$ cat src/rtl/rx_byte_deframer.sv
// rx_byte_deframer: drains the PHY->core RX CDC FIFO, strips preamble/SFD,
// ends frames on an empty-gap timeout and emits a framed byte stream.
// Ports:
//   clkIn, rstNIn        250 MHz read clock, async active-low reset
//   rdEmptyIn            FIFO empty
//   rdRstBusyIn          FIFO read-side reset in progress
//   rdDataIn[7:0]        FIFO dout, valid the cycle after rdEnOut
//   rdEnOut              FIFO pop (always drains, no backpressure)
//   dataOut[7:0]         frame byte, qualified by validOut
//   validOut             byte strobe
//   sofOut               first post-SFD byte
//   eofOut               last byte of the frame
//   errOut               frame error (runt, oversize, bad FCS), with eofOut
//   frameLenOut[10:0]    emitted byte count, with eofOut
//   idleOut              high while in IDLE
//   fcsOkOut             FCS residue matched, with eofOut (RX_FCS_CHECK_EN)
// Build option: define RX_FCS_CHECK_EN to add CRC-32 FCS checking.
// rstNIn is expected to be release-synchronised to clkIn upstream.
module rx_byte_deframer #(
    parameter int GAP_CYCLES      = 4,
    parameter int MIN_PREAMBLE    = 2,
    parameter int MIN_FRAME_BYTES = 64,
    parameter int MAX_FRAME_BYTES = 1522
) (
    input  logic        clkIn,
    input  logic        rstNIn,
    input  logic        rdEmptyIn,
    input  logic        rdRstBusyIn,
    input  logic [7:0]  rdDataIn,
    output logic        rdEnOut,
    output logic [7:0]  dataOut,
    output logic        validOut,
    output logic        sofOut,
    output logic        eofOut,
    output logic        errOut,
    output logic [10:0] frameLenOut,
`ifdef RX_FCS_CHECK_EN
    output logic        fcsOkOut,
`endif
    output logic        idleOut
);

    localparam int GW = $clog2(GAP_CYCLES + 1);
    localparam logic [GW-1:0] GAP_SAT  = GW'(GAP_CYCLES);
    localparam logic [GW-1:0] GAP_LAST = GW'(GAP_CYCLES - 1);
    localparam logic [2:0]    PRE_MIN  = 3'(MIN_PREAMBLE);
    localparam logic [10:0]   MIN_LEN  = 11'(MIN_FRAME_BYTES);
    localparam logic [10:0]   MAX_LEN  = 11'(MAX_FRAME_BYTES);
    localparam logic [7:0]    PRE_BYTE = 8'h55;
    localparam logic [7:0]    SFD_BYTE = 8'hD5;

    typedef enum logic [1:0] {
        IDLE,
        PREAMBLE,
        PAYLOAD,
        DROP
    } stateT;

    stateT state;
    stateT stateNxt;

    logic          rdVld;
    logic [GW-1:0] gapCnt;
    logic [GW-1:0] gapNxt;
    logic          gapHit;

    logic [2:0]  preCnt;
    logic [2:0]  preCntNxt;
    logic [7:0]  holdData;
    logic [7:0]  holdNxt;
    logic        holdVld;
    logic        holdVldNxt;
    logic [10:0] len;
    logic [10:0] lenNxt;
    logic [10:0] lenInc;
    logic        first;
    logic        firstNxt;

    logic [7:0]  dataNxt;
    logic        validNxt;
    logic        sofNxt;
    logic        eofNxt;
    logic        errNxt;
    logic [10:0] frameLenNxt;

`ifdef RX_FCS_CHECK_EN
    localparam logic [31:0] CRC_POLY_REFL = 32'hEDB88320;
    localparam logic [31:0] CRC_RESIDUE   = 32'hC704DD7B;

    logic [31:0] crcReg;
    logic [31:0] crcNxt;
    logic [31:0] crcEmit;
    logic        fcsMatch;
    logic        fcsOkNxt;

    // LSB-first (reflected) CRC-32 update for one byte.
    function automatic logic [31:0] crcStep(
        input logic [31:0] c,
        input logic [7:0]  d
    );
        logic [31:0] r;
        r = c;
        for (int i = 0; i < 8; i++) begin
            if (r[0] ^ d[i]) begin
                r = (r >> 1) ^ CRC_POLY_REFL;
            end else begin
                r = r >> 1;
            end
        end
        return r;
    endfunction

    function automatic logic [31:0] bitRev(input logic [31:0] v);
        logic [31:0] r;
        for (int i = 0; i < 32; i++) begin
            r[i] = v[31-i];
        end
        return r;
    endfunction

    // The register holds the reflected remainder; the residue constant
    // is in normal bit order, so flip before comparing.
    assign crcEmit  = crcStep(crcReg, holdData);
    assign fcsMatch = (bitRev(crcEmit) == CRC_RESIDUE);
`endif

    assign rdEnOut = ~rdEmptyIn & ~rdRstBusyIn;
    assign idleOut = (state == IDLE);
    assign lenInc  = len + 11'd1;

    // Gap counter saturates so a long idle never wraps into a false hit.
    assign gapNxt = rdVld ? '0 :
                    (gapCnt == GAP_SAT) ? gapCnt : gapCnt + 1'b1;
    assign gapHit = ~rdVld & (gapCnt == GAP_LAST);

    always_ff @(posedge clkIn or negedge rstNIn) begin
        if (!rstNIn) begin
            state <= IDLE;
        end else begin
            state <= stateNxt;
        end
    end

    always_comb begin
        stateNxt    = state;
        preCntNxt   = preCnt;
        holdNxt     = holdData;
        holdVldNxt  = holdVld;
        lenNxt      = len;
        firstNxt    = first;
        dataNxt     = '0;
        validNxt    = 1'b0;
        sofNxt      = 1'b0;
        eofNxt      = 1'b0;
        errNxt      = 1'b0;
        frameLenNxt = '0;
`ifdef RX_FCS_CHECK_EN
        crcNxt      = crcReg;
        fcsOkNxt    = 1'b0;
`endif
        unique case (state)
            IDLE: begin
                preCntNxt  = '0;
                holdVldNxt = 1'b0;
                lenNxt     = '0;
                firstNxt   = 1'b1;
                if (rdVld && rdDataIn == PRE_BYTE) begin
                    preCntNxt = 3'd1;
                    stateNxt  = PREAMBLE;
                end
            end
            PREAMBLE: begin
                if (rdVld) begin
                    if (rdDataIn == PRE_BYTE) begin
                        if (preCnt != 3'd7) begin
                            preCntNxt = preCnt + 3'd1;
                        end
                    end else if (rdDataIn == SFD_BYTE &&
                                 preCnt >= PRE_MIN) begin
                        stateNxt = PAYLOAD;
`ifdef RX_FCS_CHECK_EN
                        crcNxt   = '1;
`endif
                    end else begin
                        stateNxt = DROP;
                    end
                end else if (gapHit) begin
                    stateNxt = IDLE;
                end
            end
            PAYLOAD: begin
                if (rdVld) begin
                    // New byte replaces the held one, which goes out now.
                    holdNxt    = rdDataIn;
                    holdVldNxt = 1'b1;
                    if (holdVld) begin
                        validNxt = 1'b1;
                        dataNxt  = holdData;
                        sofNxt   = first;
                        firstNxt = 1'b0;
                        lenNxt   = lenInc;
`ifdef RX_FCS_CHECK_EN
                        crcNxt   = crcEmit;
`endif
                        // Byte MAX goes out while another is already
                        // arriving: close as oversize, drop the rest.
                        if (lenInc == MAX_LEN) begin
                            eofNxt      = 1'b1;
                            errNxt      = 1'b1;
                            frameLenNxt = MAX_LEN;
                            holdVldNxt  = 1'b0;
                            stateNxt    = DROP;
`ifdef RX_FCS_CHECK_EN
                            fcsOkNxt    = fcsMatch;
`endif
                        end
                    end
                end else if (gapHit) begin
                    stateNxt   = IDLE;
                    holdVldNxt = 1'b0;
                    if (holdVld) begin
                        validNxt    = 1'b1;
                        dataNxt     = holdData;
                        sofNxt      = first;
                        eofNxt      = 1'b1;
                        firstNxt    = 1'b0;
                        lenNxt      = lenInc;
                        frameLenNxt = lenInc;
                        errNxt      = (lenInc < MIN_LEN);
`ifdef RX_FCS_CHECK_EN
                        crcNxt      = crcEmit;
                        fcsOkNxt    = fcsMatch;
                        errNxt      = (lenInc < MIN_LEN) | ~fcsMatch;
`endif
                    end
                end
            end
            DROP: begin
                if (gapHit) begin
                    stateNxt = IDLE;
                end
            end
            default: begin
                stateNxt = IDLE;
            end
        endcase
    end

    always_ff @(posedge clkIn or negedge rstNIn) begin
        if (!rstNIn) begin
            rdVld       <= 1'b0;
            gapCnt      <= '0;
            preCnt      <= '0;
            holdData    <= '0;
            holdVld     <= 1'b0;
            len         <= '0;
            first       <= 1'b0;
            dataOut     <= '0;
            validOut    <= 1'b0;
            sofOut      <= 1'b0;
            eofOut      <= 1'b0;
            errOut      <= 1'b0;
            frameLenOut <= '0;
        end else begin
            rdVld       <= rdEnOut;
            gapCnt      <= gapNxt;
            preCnt      <= preCntNxt;
            holdData    <= holdNxt;
            holdVld     <= holdVldNxt;
            len         <= lenNxt;
            first       <= firstNxt;
            dataOut     <= dataNxt;
            validOut    <= validNxt;
            sofOut      <= sofNxt;
            eofOut      <= eofNxt;
            errOut      <= errNxt;
            frameLenOut <= frameLenNxt;
        end
    end

`ifdef RX_FCS_CHECK_EN
    always_ff @(posedge clkIn or negedge rstNIn) begin
        if (!rstNIn) begin
            crcReg   <= '1;
            fcsOkOut <= 1'b0;
        end else begin
            crcReg   <= crcNxt;
            fcsOkOut <= fcsOkNxt;
        end
    end
`endif

endmodule

$ cat config.mk
export PLATFORM = asap7
export DESIGN_NAME = rx_byte_deframer
export DESIGN_NICKNAME = d
export VERILOG_FILES = /design/src/rtl/rx_byte_deframer.sv
export SDC_FILE = /design/constraint.sdc
export NUM_CORES = 1
export LEC_CHECK = 0
export ABC_AREA = 0
export BUFFER_PORTS_ARGS = -buffer_cell BUFx4_ASAP7_75t_R
export CAP_MARGIN = 20
export CORE_MARGIN = 2.5
export CORE_UTILIZATION = 52
export CORNER = BC
export DETAILED_ROUTE_END_ITERATION = 10
export GPL_TIMING_DRIVEN = 0
export PLACE_DENSITY = 0.87
export SYNTH_ARGS = -nofsm -noshare
export SYNTH_HDL_FRONTEND = slang
export SYNTH_SLANG_ARGS = --single-unit
$ cat constraint.sdc
# times in ps, capacitances in fF
create_clock -name clkIn -period 190 [get_ports clkIn]
set_input_delay 19 -clock clkIn [delete_from_list [all_inputs] [get_ports clkIn]]
set_output_delay 19 -clock clkIn [all_outputs]
set_load 5 [all_outputs]
==> results of run 1 <==
## cell families (layout without fill, tap and decap cells)
group / after synthesis / in the layout / share of synthesized area (%)
AOI/OAI and AO/OA: 48 / 48 / 14.6
xor gates and xnor gates: 9 / 9 / 3.96
buffers and inverters: 59 / 156 / 8.39
other: 1 / 53 / 0.119
and+or+nand+nor: 75 / 75 / 18.5
DFF: 53 / 53 / 54.5
## stage by stage
stage / worst slack, ps / util [%] / hold slack, ps / power (mW)
6_report: -19.2 / 74.1 / 4.34 / 1.11
3_5_place_dp: -37.7 / 65.7 / 31.8 / 0.845
4_1_cts: -25.2 / 71.2 / 0.0760 / 1.06
5_1_grt: -22.8 / 74.1 / 1.94 / 1.14
3_3_place_gp: -35.9 / 65.7 / 31.5 / 0.837
2_1_floorplan: -26.9 / - / 2.10 / 0.778
## state kept, by name, summed over array words and instances (netlist names)
name         flops
len             11
rdVld            1
errOut           1
first            1
holdVld          1
frameLenOut     11
eofOut           1
state            2
preCnt           3
gapCnt           3
validOut         1
sofOut           1
dataOut          8
holdData         8
## layout make-up
cell class	count	area, um^2
clock inverters	3	0.306
inverters	49	2.20
clock buffers	5	0.365
plain buffers	5	0.452
tie cells	53	2.32
fillers	313	17.5
flip-flops and latches	53	20.1
well taps	60	1.75
multi-input cells	132	14.0
repair buffers	94	8.78
## power by group through the flow
stage	sequential, mW	clock [mW]	combinational (mW)
2_1_floorplan	0.457	0	0.321
3_3_place_gp	0.464	0	0.373
3_5_place_dp	0.465	0	0.380
4_1_cts	0.451	0.200	0.412
5_1_grt	0.455	0.211	0.479
6_report	0.451	0.199	0.460
## routing by layer
metal	vias to the layer above	track usage [%]	part of all wire, %
M1	1032	-	-
M2	1448	10.1	34
M3	191	9.27	51
M4	30	1.32	11
M5	0	2.10	4.6
M6	0	0	0
M7	-	0	0
## how the worst min path moves through the flow
| stage | slack (ps) | depth (start not counted) | to |
|---|---|---|---|
| 2_1_floorplan | 2 | 0 | dataOut[0]$_DFF_PN0_ |
| 3_3_place_gp | 32 | 2 | rdVld$_DFF_PN0_ |
| 3_5_place_dp | 32 | 2 | rdVld$_DFF_PN0_ |
| 4_1_cts | 0.08 | 3 | holdData[6]$_DFFE_PN0P_ |
| 5_1_grt | 2 | 3 | holdData[0]$_DFFE_PN0P_ |
| 6_report | 4 | 3 | holdData[0]$_DFFE_PN0P_ |
## tightest hold or removal path, cell delays in order
cell and delay [ps]:
BUFx2 11, BUFx4 18, OA21x2 17
## cell usage in the layout (no fill, tap or decap), types with 8 or more instances in the layout
| master | n |
|---|---|
| OR3x1 | 11 |
| BUFx4 | 35 |
| OR4x1 | 8 |
| BUFx2 | 31 |
| INVx1 | 47 |
| TIEHIx1 | 53 |
| BUFx3 | 29 |
| NOR2x1 | 23 |
| OAI21x1 | 8 |
| AO21x1 | 13 |
| OA211x2 | 8 |
| DFFASRHQNx1 | 53 |
## what timing repair did
item / CTS / global route
hold buffers: 16 / 7
setup endpoints to repair: 36 / 40
setup buffers: 16 / 19
endpoints found under the hold margin: 62 / 10
gates resized for setup: 13 / 7
pin swaps: 15 / 13
==> metrics, run 1 <==
status=complete, but fails checks; failing checks=negative setup slack; Worst Setup SP=len[2]$_DFFE_PN0P_; die height=between 10 and 15 um; Critical Path, Cell by Cell=BUFx4f > NAND2x1 > OR5x1 > OR4x1 > OA21x2 > INVx4 > OA211x2; Avg Vias per Cell=5.95; dpl cell area=44.6 um^2; Finished Layout Cells=roughly 450; M2 WL=248 um; CP Capture Type=register; Seq/Total Area, Yosys=a little over half; crit path buf inv count=2; Highest Clock Rate=around 4.8 GHz; fin. max-slew vios=0; net switching fraction of the power=39.5%; worst reg2reg setup slack=-19 ps; clock latency at the later pin of the worst-skew pair=45 ps; hpwl dp=488 um; worst-path maximum fanout=5; dpl cells=393; TNS Setup=-152 ps; clock slew at reported path FFs=39 ps; reg2reg end=frameLenOut[6]$_DFF_PN0_; crit-path max cell delay=51 ps; cell taking the most area after synthesis=DFFASRHQNx1; R2R depth=7; wire per inst=between 1.5 and 2 um; predominant post-synthesis flop cell=DFFASRHQNx1; vias post-DR=roughly 2700; most common cell in the netlist=DFFASRHQNx1; path length in cells of the critical path=7; unrepaired setup endpoints after global routing=yes; Reg power frac=40.6%; HP Class=in -> reg; Area Overhead vs Synth=36.4%; list of most frequent post-synthesis cells=53 x DFFASRHQNx1, 48 x INVx1, 24 x NOR2x1; Pleak=26.8 nW; YS warnings=1; Rel. slew slack=73.7%; H-tree Lvls=2; Design Area, Final=slightly above 50 um^2; Cells after Synth=between 200 and 250; Die W=13.4 um; Pint=0.671 mW; M4 WL=slightly above 80 um; worst path arrival time=240 ps; Slew @ Worst Pin=84.1 ps; Synth top area share=between 50 and 60%; Rows=30; RR Startpoint=len[2]$_DFFE_PN0P_; syn avg cell area=roughly 0.15 um^2; Post-synth ARST share=100%; global-route wire length before repair=approximately 1.1 mm; Top Family by Delay on Critical Path=simple AND/OR/NAND/NOR gates; final worst-path cycle share=110%; cts bufs inserted=5; maximum buffer depth of the clock tree=2; First-pass DRT Iterations=3; final hold violation count=0; Post-route DRC=0; Synth Cell Area=approximately 37 um^2; Yosys reg bits=53; die area=180 um^2; Antenna Nets Post-Route=0; minimum clock period=209 ps; Initial Utilization=54.4%; Setup violations, final=15; DR WL M3=374 um; number of primary I/O pins=37; Iter 0 DRT Violations=71; Comb pwr share=slightly above 40%; synth unique cells=29; Sink Count=53; CP max stage cell=DFFASRHQNx1; drt total wl=roughly 740 um; Buffers on Ports=36; Max VDD drop=7.67 mV; reported max-cap violation count=0; largest net degree at the start of global routing=29; required time of the critical path=221 ps; Total Routing Usage GR=4.68%; CTS tree=done; final-stage net count=405; skew final=5.25 ps; Critical Path Start Type=register; part of the power in the clock network=17.9%; core area=67.8 um^2; layout cell share with drive strength beyond 1=37.8%; grt ovf=0; dominant cells by area after synthesis=DFFASRHQNx1 55%, INVx1 5.7%, NOR2x1 5.7%; Inserted Diodes=0; CP Capture Point=frameLenOut[6]$_DFF_PN0_; vias in the first global route=2331; switching power total=0.439 mW; Crit Path Class=reg -> reg; Root Driver=BUFx2; hold_sp=rdDataIn[0]; Setup WS post-layout=-19.2 ps; gpl congestion=0.523; pwr/cell area=approximately 22000 mW/mm^2
Note: power is estimated with default switching activity, not from simulation.
==> run 2, diff against run 1 <==
- HOLD_SLACK_MARGIN: not set -> 15.0
- SKIP_CTS_REPAIR_TIMING: not set -> 1
==> metrics, run 2 (synthesis results as in run 1) <==
number of primary I/O pins=37 (unchanged); vias in the first global route=2168 (-7.0%); M4 WL=72 um (-12%); Antenna Nets Post-Route=0 (unchanged); largest registers=frameLenOut: 11 flops, len: 11 flops; Rows=30 (unchanged); Root Driver=BUFx2; Buffers on Ports=36 (unchanged); Rel. slew slack=47.1% (-27 points); crit-path max cell delay=45 ps (-6 ps); wire per inst=1.60 um (-1.3%); First-pass DRT Iterations=4 (+1); final worst-path cycle share=116% (+5.8 points); clock latency at the later pin of the worst-skew pair=45 ps (about the same); failing checks=negative setup slack; global-route wire length before repair=1.02 mm (-8.0%); Initial Utilization=54.4% (unchanged); HP Class=in -> reg; Max VDD drop=6.41 mV (-16%); Setup violations, final=29 (+14); cts bufs inserted=5 (unchanged); Multi-input gate area=13.9 um^2 (-0.94%); core area=67.8 um^2 (unchanged); Post-route DRC=0 (unchanged); Total Routing Usage GR=4.31% (-0.37 points); Pint=0.670 mW (-0.11%); Area Overhead vs Synth=35.8%; M2 WL=236 um (-4.8%); worst-path maximum fanout=5 (unchanged); die height=13.4 um (unchanged); commonest non-fill, non-tap cells in the layout=53 x DFFASRHQNx1, 53 x TIEHIx1, 48 x INVx1; vias post-DR=2696 (-0.19%); Avg Vias per Cell=5.90 (-0.84%); worst path arrival time=252 ps (+12 ps); pwr/cell area=22100 mW/mm^2 (+0.12%); minimum clock period=220 ps (+11.0 ps); register area=20.1 um^2 (unchanged); Highest Clock Rate=4.54 GHz (-5.0%); dpl cells=393 (unchanged); Inserted Diodes=0 (unchanged); CP Capture Type=register; switching power total=0.437 mW (-0.48%); Finished Layout Cells=457 (+0.66%); Critical Path, Cell by Cell=BUFx3 > OR4x1 > BUFx6f > XNOR2x1 > OR4x1 > OA21x2 > INVx4 > OA211x2; Setup WS post-layout=-30.2 ps (-11.0 ps); maximum buffer depth of the clock tree=2 (unchanged); Crit Path Class=reg -> reg; final core utilization=73.8% (-0.28 points); reported max-cap violation count=0 (unchanged); skew final=5.34 ps (+0.0943 ps); final hold violation count=0 (unchanged); clock slew at reported path FFs=40 ps (about the same); part of the power in the clock network=18.1% (+0.2 points); layout cell share with drive strength beyond 1=37.3% (-0.54 points); H-tree Lvls=2 (unchanged); largest net degree at the start of global routing=54 (+86%); Top Family by Delay on Critical Path=simple AND/OR/NAND/NOR gates; crit-path most repeated cell=OR4x1; Reg power frac=40.8% (+0.2 points); Slew @ Worst Pin=169 ps (+85.1 ps); Iter 0 DRT Violations=57 (-20%); fin. max-slew vios=0 (unchanged); CTS tree=done; crit path buf inv count=3 (+1); Sink Count=53 (unchanged); drt total wl=733 um (-0.68%); net switching fraction of the power=39.4% (-0.089 points); DR WL M3=391 um (+4.5%); final-stage net count=408 (+0.74%); grt ovf=0 (unchanged); CP max stage cell=DFFASRHQNx1; status=complete, but fails checks; gpl congestion=0.523 (unchanged); Pleak=26.3 nW (-1.9%); Critical Path Start Type=register; required time of the critical path=222 ps (about the same); Comb pwr share=41.1% (-0.4 points); unrepaired setup endpoints after global routing=yes; die area=180 um^2 (unchanged); FILL cells=313 (unchanged); hpwl dp=488 um (unchanged); Die W=13.4 um (unchanged)
## run 2: cell count changes in the layout (fill, tap and decap cells not counted), moves of 2 or more
cell    previous run  this run
BUFx6f             6         4
BUFx4f             3         1
BUFx3             29        27
BUFx2             31        40
## run 2: per-stage QoR
step	hold slack (ps)	setup WS, ps	power, mW	TNS (ps)	instance area (um^2)
2_1_floorplan	2.10	-26.9	0.778	-164	39.1
3_3_place_gp	31.5	-35.9	0.837	-366	44.6
3_5_place_dp	31.8	-37.7	0.845	-402	44.6
4_1_cts	-21.6	-44.4	1.04	-658	45.2
5_1_grt	21.9	-37.2	1.14	-569	50.1
6_report	24.3	-30.2	1.11	-375	50.1
## run 2: worst reg2reg max path, stage delays in order (launching register included)
cell and delay (ps):
DFFASRHQNx1 45, BUFx3 18, OR4x1 28, BUFx6f 16, XNOR2x1 15, OR4x1 33
OA21x2 25, INVx4 9, OA211x2 20
## run 2: path summary, 6_finish.rpt
path	endpoint	from	depth (start not counted)	slack, ps
worst max register to register	frameLenOut[6]$_DFF_PN0_	len[2]$_DFFE_PN0P_	8	-30
worst min register to register	dataOut[5]$_DFF_PN0_	holdData[5]$_DFFE_PN0P_	1	37
max in group asynchronous	validOut$_DFF_PN0_	rstNIn	3	123
worst max-delay path	frameLenOut[6]$_DFF_PN0_	len[2]$_DFFE_PN0P_	8	-30
worst min-delay path	holdData[3]$_DFFE_PN0P_	rdDataIn[3]	5	24
min in group asynchronous	dataOut[2]$_DFF_PN0_	rstNIn	3	27
## run 2: layer usage
| layer | track usage (%) | vias to the layer above | part of all wire [%] |
|---|---|---|---|
| M5 | 2.08 | 0 | 4.5 |
| M7 | 0 | - | 0 |
| M2 | 9.20 | 1459 | 32 |
| M4 | 1.30 | 31 | 9.8 |
| M3 | 8.47 | 168 | 53 |
| M1 | - | 1038 | - |
| M6 | 0 | 0 | 0 |
## run 2: final cells by class
cell class | count | share of cell area (%)
buffer | 9 | 1.95
clock buffer | 5 | 0.728
clock inverter | 3 | 0.612
inverter | 49 | 4.37
multi-input combinational | 132 | 27.7
sequential | 53 | 40.1
tap | 60 | 3.49
tie | 53 | 4.63
timing repair buffer | 93 | 16.4
## run 2: power by group through the flow
stage / registers, mW / clock network [mW] / logic [mW]
after global routing: 0.457 / 0.213 / 0.473
after detailed placement: 0.465 / 0 / 0.380
final: 0.452 / 0.201 / 0.454
after global placement: 0.464 / 0 / 0.373
after CTS: 0.456 / 0.200 / 0.381
after floorplan: 0.457 / 0 / 0.321
==> run 3, diff against run 2 <==
- CORE_UTILIZATION: 52 -> 58
- PLACE_DENSITY: 0.87 -> 0.91
- clock period: 190 -> 220 ps (I/O delays scaled with it)
==> metrics, run 3 (synthesis results as in run 1) <==
Slew @ Worst Pin=179 ps (+9.81 ps); Setup WS post-layout=-1.51 ps (+28.7 ps); failing checks=negative setup slack; skew final=5.59 ps (+0.248 ps); Worst Setup SP=len[3]$_DFFE_PN0P_; Antenna Nets Post-Route=0 (unchanged); hold_sp=rdDataIn[0]; reg2reg end=frameLenOut[6]$_DFF_PN0_; final core utilization=82.6% (+8.7 points); TNS Setup=-1.97 ps (+373 ps); Area Overhead vs Synth=33.5%; largest registers=frameLenOut: 11 flops, len: 11 flops; final hold violation count=0 (unchanged); R2R depth=7 (-1); unrepaired setup endpoints after global routing=yes; reported max-cap violation count=0 (unchanged); grt ovf=0 (unchanged); maximum buffer depth of the clock tree=2 (unchanged); Setup violations, final=2 (-93%); worst path arrival time=252 ps (about the same); hold endpoint=holdData[0]$_DFFE_PN0P_; HP Class=in -> reg; First-pass DRT Iterations=4 (unchanged); Rel. slew slack=44.1% (-3.1 points); final worst-path cycle share=101% (-15 points); Avg Vias per Cell=6.20 (+5.1%); clock slew at reported path FFs=38 ps (-2 ps); Max VDD drop=5.21 mV (-19%); Highest Clock Rate=4.51 GHz (-0.61%); Iter 0 DRT Violations=95 (+67%); final-stage net count=403 (-1.2%); wire per inst=1.73 um (+8.0%); Die W=13.0 um (-3.3%); Inserted Diodes=0 (unchanged); worst hold margin=19.0 ps (-5.36 ps); Crit Path Class=reg -> reg; dpl cells=389 (-1.0%); RR Startpoint=len[3]$_DFFE_PN0P_; Total Routing Usage GR=4.75% (+0.44 points); required time of the critical path=251 ps (+29 ps); vias in the first global route=2174 (+0.28%); drt total wl=776 um (+5.9%); status=complete, but fails checks; Rows=28 (-6.7%); cts bufs inserted=5 (unchanged); worst-path maximum fanout=6 (+1); core area=59.6 um^2 (-12%); Buffers on Ports=36 (unchanged); hpwl dp=516 um (+5.8%); Post-route DRC=0 (unchanged); Root Driver=BUFx2; number of primary I/O pins=37 (unchanged); worst reg2reg setup slack=-2 ps (+29 ps); pwr/cell area=19500 mW/mm^2 (-12%); Critical Path Start Type=register; largest net degree at the start of global routing=54 (unchanged); commonest non-fill, non-tap cells in the layout=53 x DFFASRHQNx1, 53 x TIEHIx1, 48 x INVx1; vias post-DR=2777 (+3.0%); FILL cells=234 (-25%); gpl congestion=0.553 (+5.7%); CTS tree=done; minimum clock period=222 ps (+1.35 ps); H-tree Lvls=2 (unchanged); Finished Layout Cells=448 (-2.0%); die height=13.0 um (-3.3%); Sink Count=53 (unchanged); die area=168 um^2 (-6.6%); Hold Crit Depth=4 (-1); clock latency at the later pin of the worst-skew pair=45 ps (about the same); layout cell share with drive strength beyond 1=35.5% (-1.8 points); global-route wire length before repair=1.03 mm (+0.88%); Pleak=25.1 nW (-4.2%); fin. max-slew vios=0 (unchanged); Initial Utilization=61.8% (+7.5 points); CP Capture Type=register
run 3: cell types whose count changed in the layout (fill, tap and decap cells not counted), sizes merged:
| cell | before | now |
|---|---|---|
| BUF | 107 | 102 |
run 3: how the worst max path moves through the flow:
stage	endpoint	slack, ps	cells after the start
2_1_floorplan	frameLenOut[6]$_DFF_PN0_	2	8
3_3_place_gp	frameLenOut[6]$_DFF_PN0_	-8	7
3_5_place_dp	frameLenOut[6]$_DFF_PN0_	-8	6
4_1_cts	frameLenOut[6]$_DFF_PN0_	-18	6
5_1_grt	errOut$_DFF_PN0_	-4	7
6_report	frameLenOut[6]$_DFF_PN0_	-2	7
run 3: stage by stage:
stage | area [um^2] | power, mW | worst slack [ps]
6_report | 49.2 | 0.959 | -1.51
5_1_grt | 49.2 | 0.989 | -3.68
4_1_cts | 45.1 | 0.898 | -17.8
3_5_place_dp | 44.4 | 0.732 | -8.43
3_3_place_gp | 44.4 | 0.724 | -7.80
2_1_floorplan | 39.1 | 0.672 | 1.77
run 3: cell type report:
class | instances | area, um^2 | area share (%)
plain buffers | 10 | 0.904 | 1.84
clock buffers | 5 | 0.365 | 0.741
clock inverters | 3 | 0.306 | 0.622
inverters | 49 | 2.19 | 4.44
multi-input cells | 132 | 13.7 | 27.9
flip-flops and latches | 53 | 20.1 | 40.8
well taps | 56 | 1.63 | 3.32
tie cells | 53 | 2.32 | 4.71
repair buffers | 87 | 7.70 | 15.6
run 3: critical path, stage by stage, from the launching register on:
cell and delay [ps]:
DFFASRHQNx1 59, OR4x1 33, BUFx6f 16, XNOR2x1 15, OR4x1 30, OA21x2 24, INVx4 8, OA211x2 20
run 3: power by group:
| part | switching, mW | leakage [nW] | internal (mW) | total, mW |
|---|---|---|---|---|
| clock | 0.127 | 0.462 | 0.0448 | 0.172 |
| combinational | 0.191 | 19.2 | 0.201 | 0.392 |
| sequential | 0.0597 | 5.53 | 0.334 | 0.394 |
| total | 0.378 | 25.1 | 0.580 | 0.959 |
run 3: routing by layer:
| metal | up-vias | global-route usage (%) | routed length (um) |
|---|---|---|---|
| M6 | 0 | 0 | 0 |
| M4 | 27 | 2.05 | 96 |
| M3 | 228 | 10.1 | 413 |
| M5 | 0 | 1.48 | 29 |
| M7 | - | 0 | 0 |
| M1 | 1027 | - | - |
| M2 | 1495 | 9.40 | 236 |
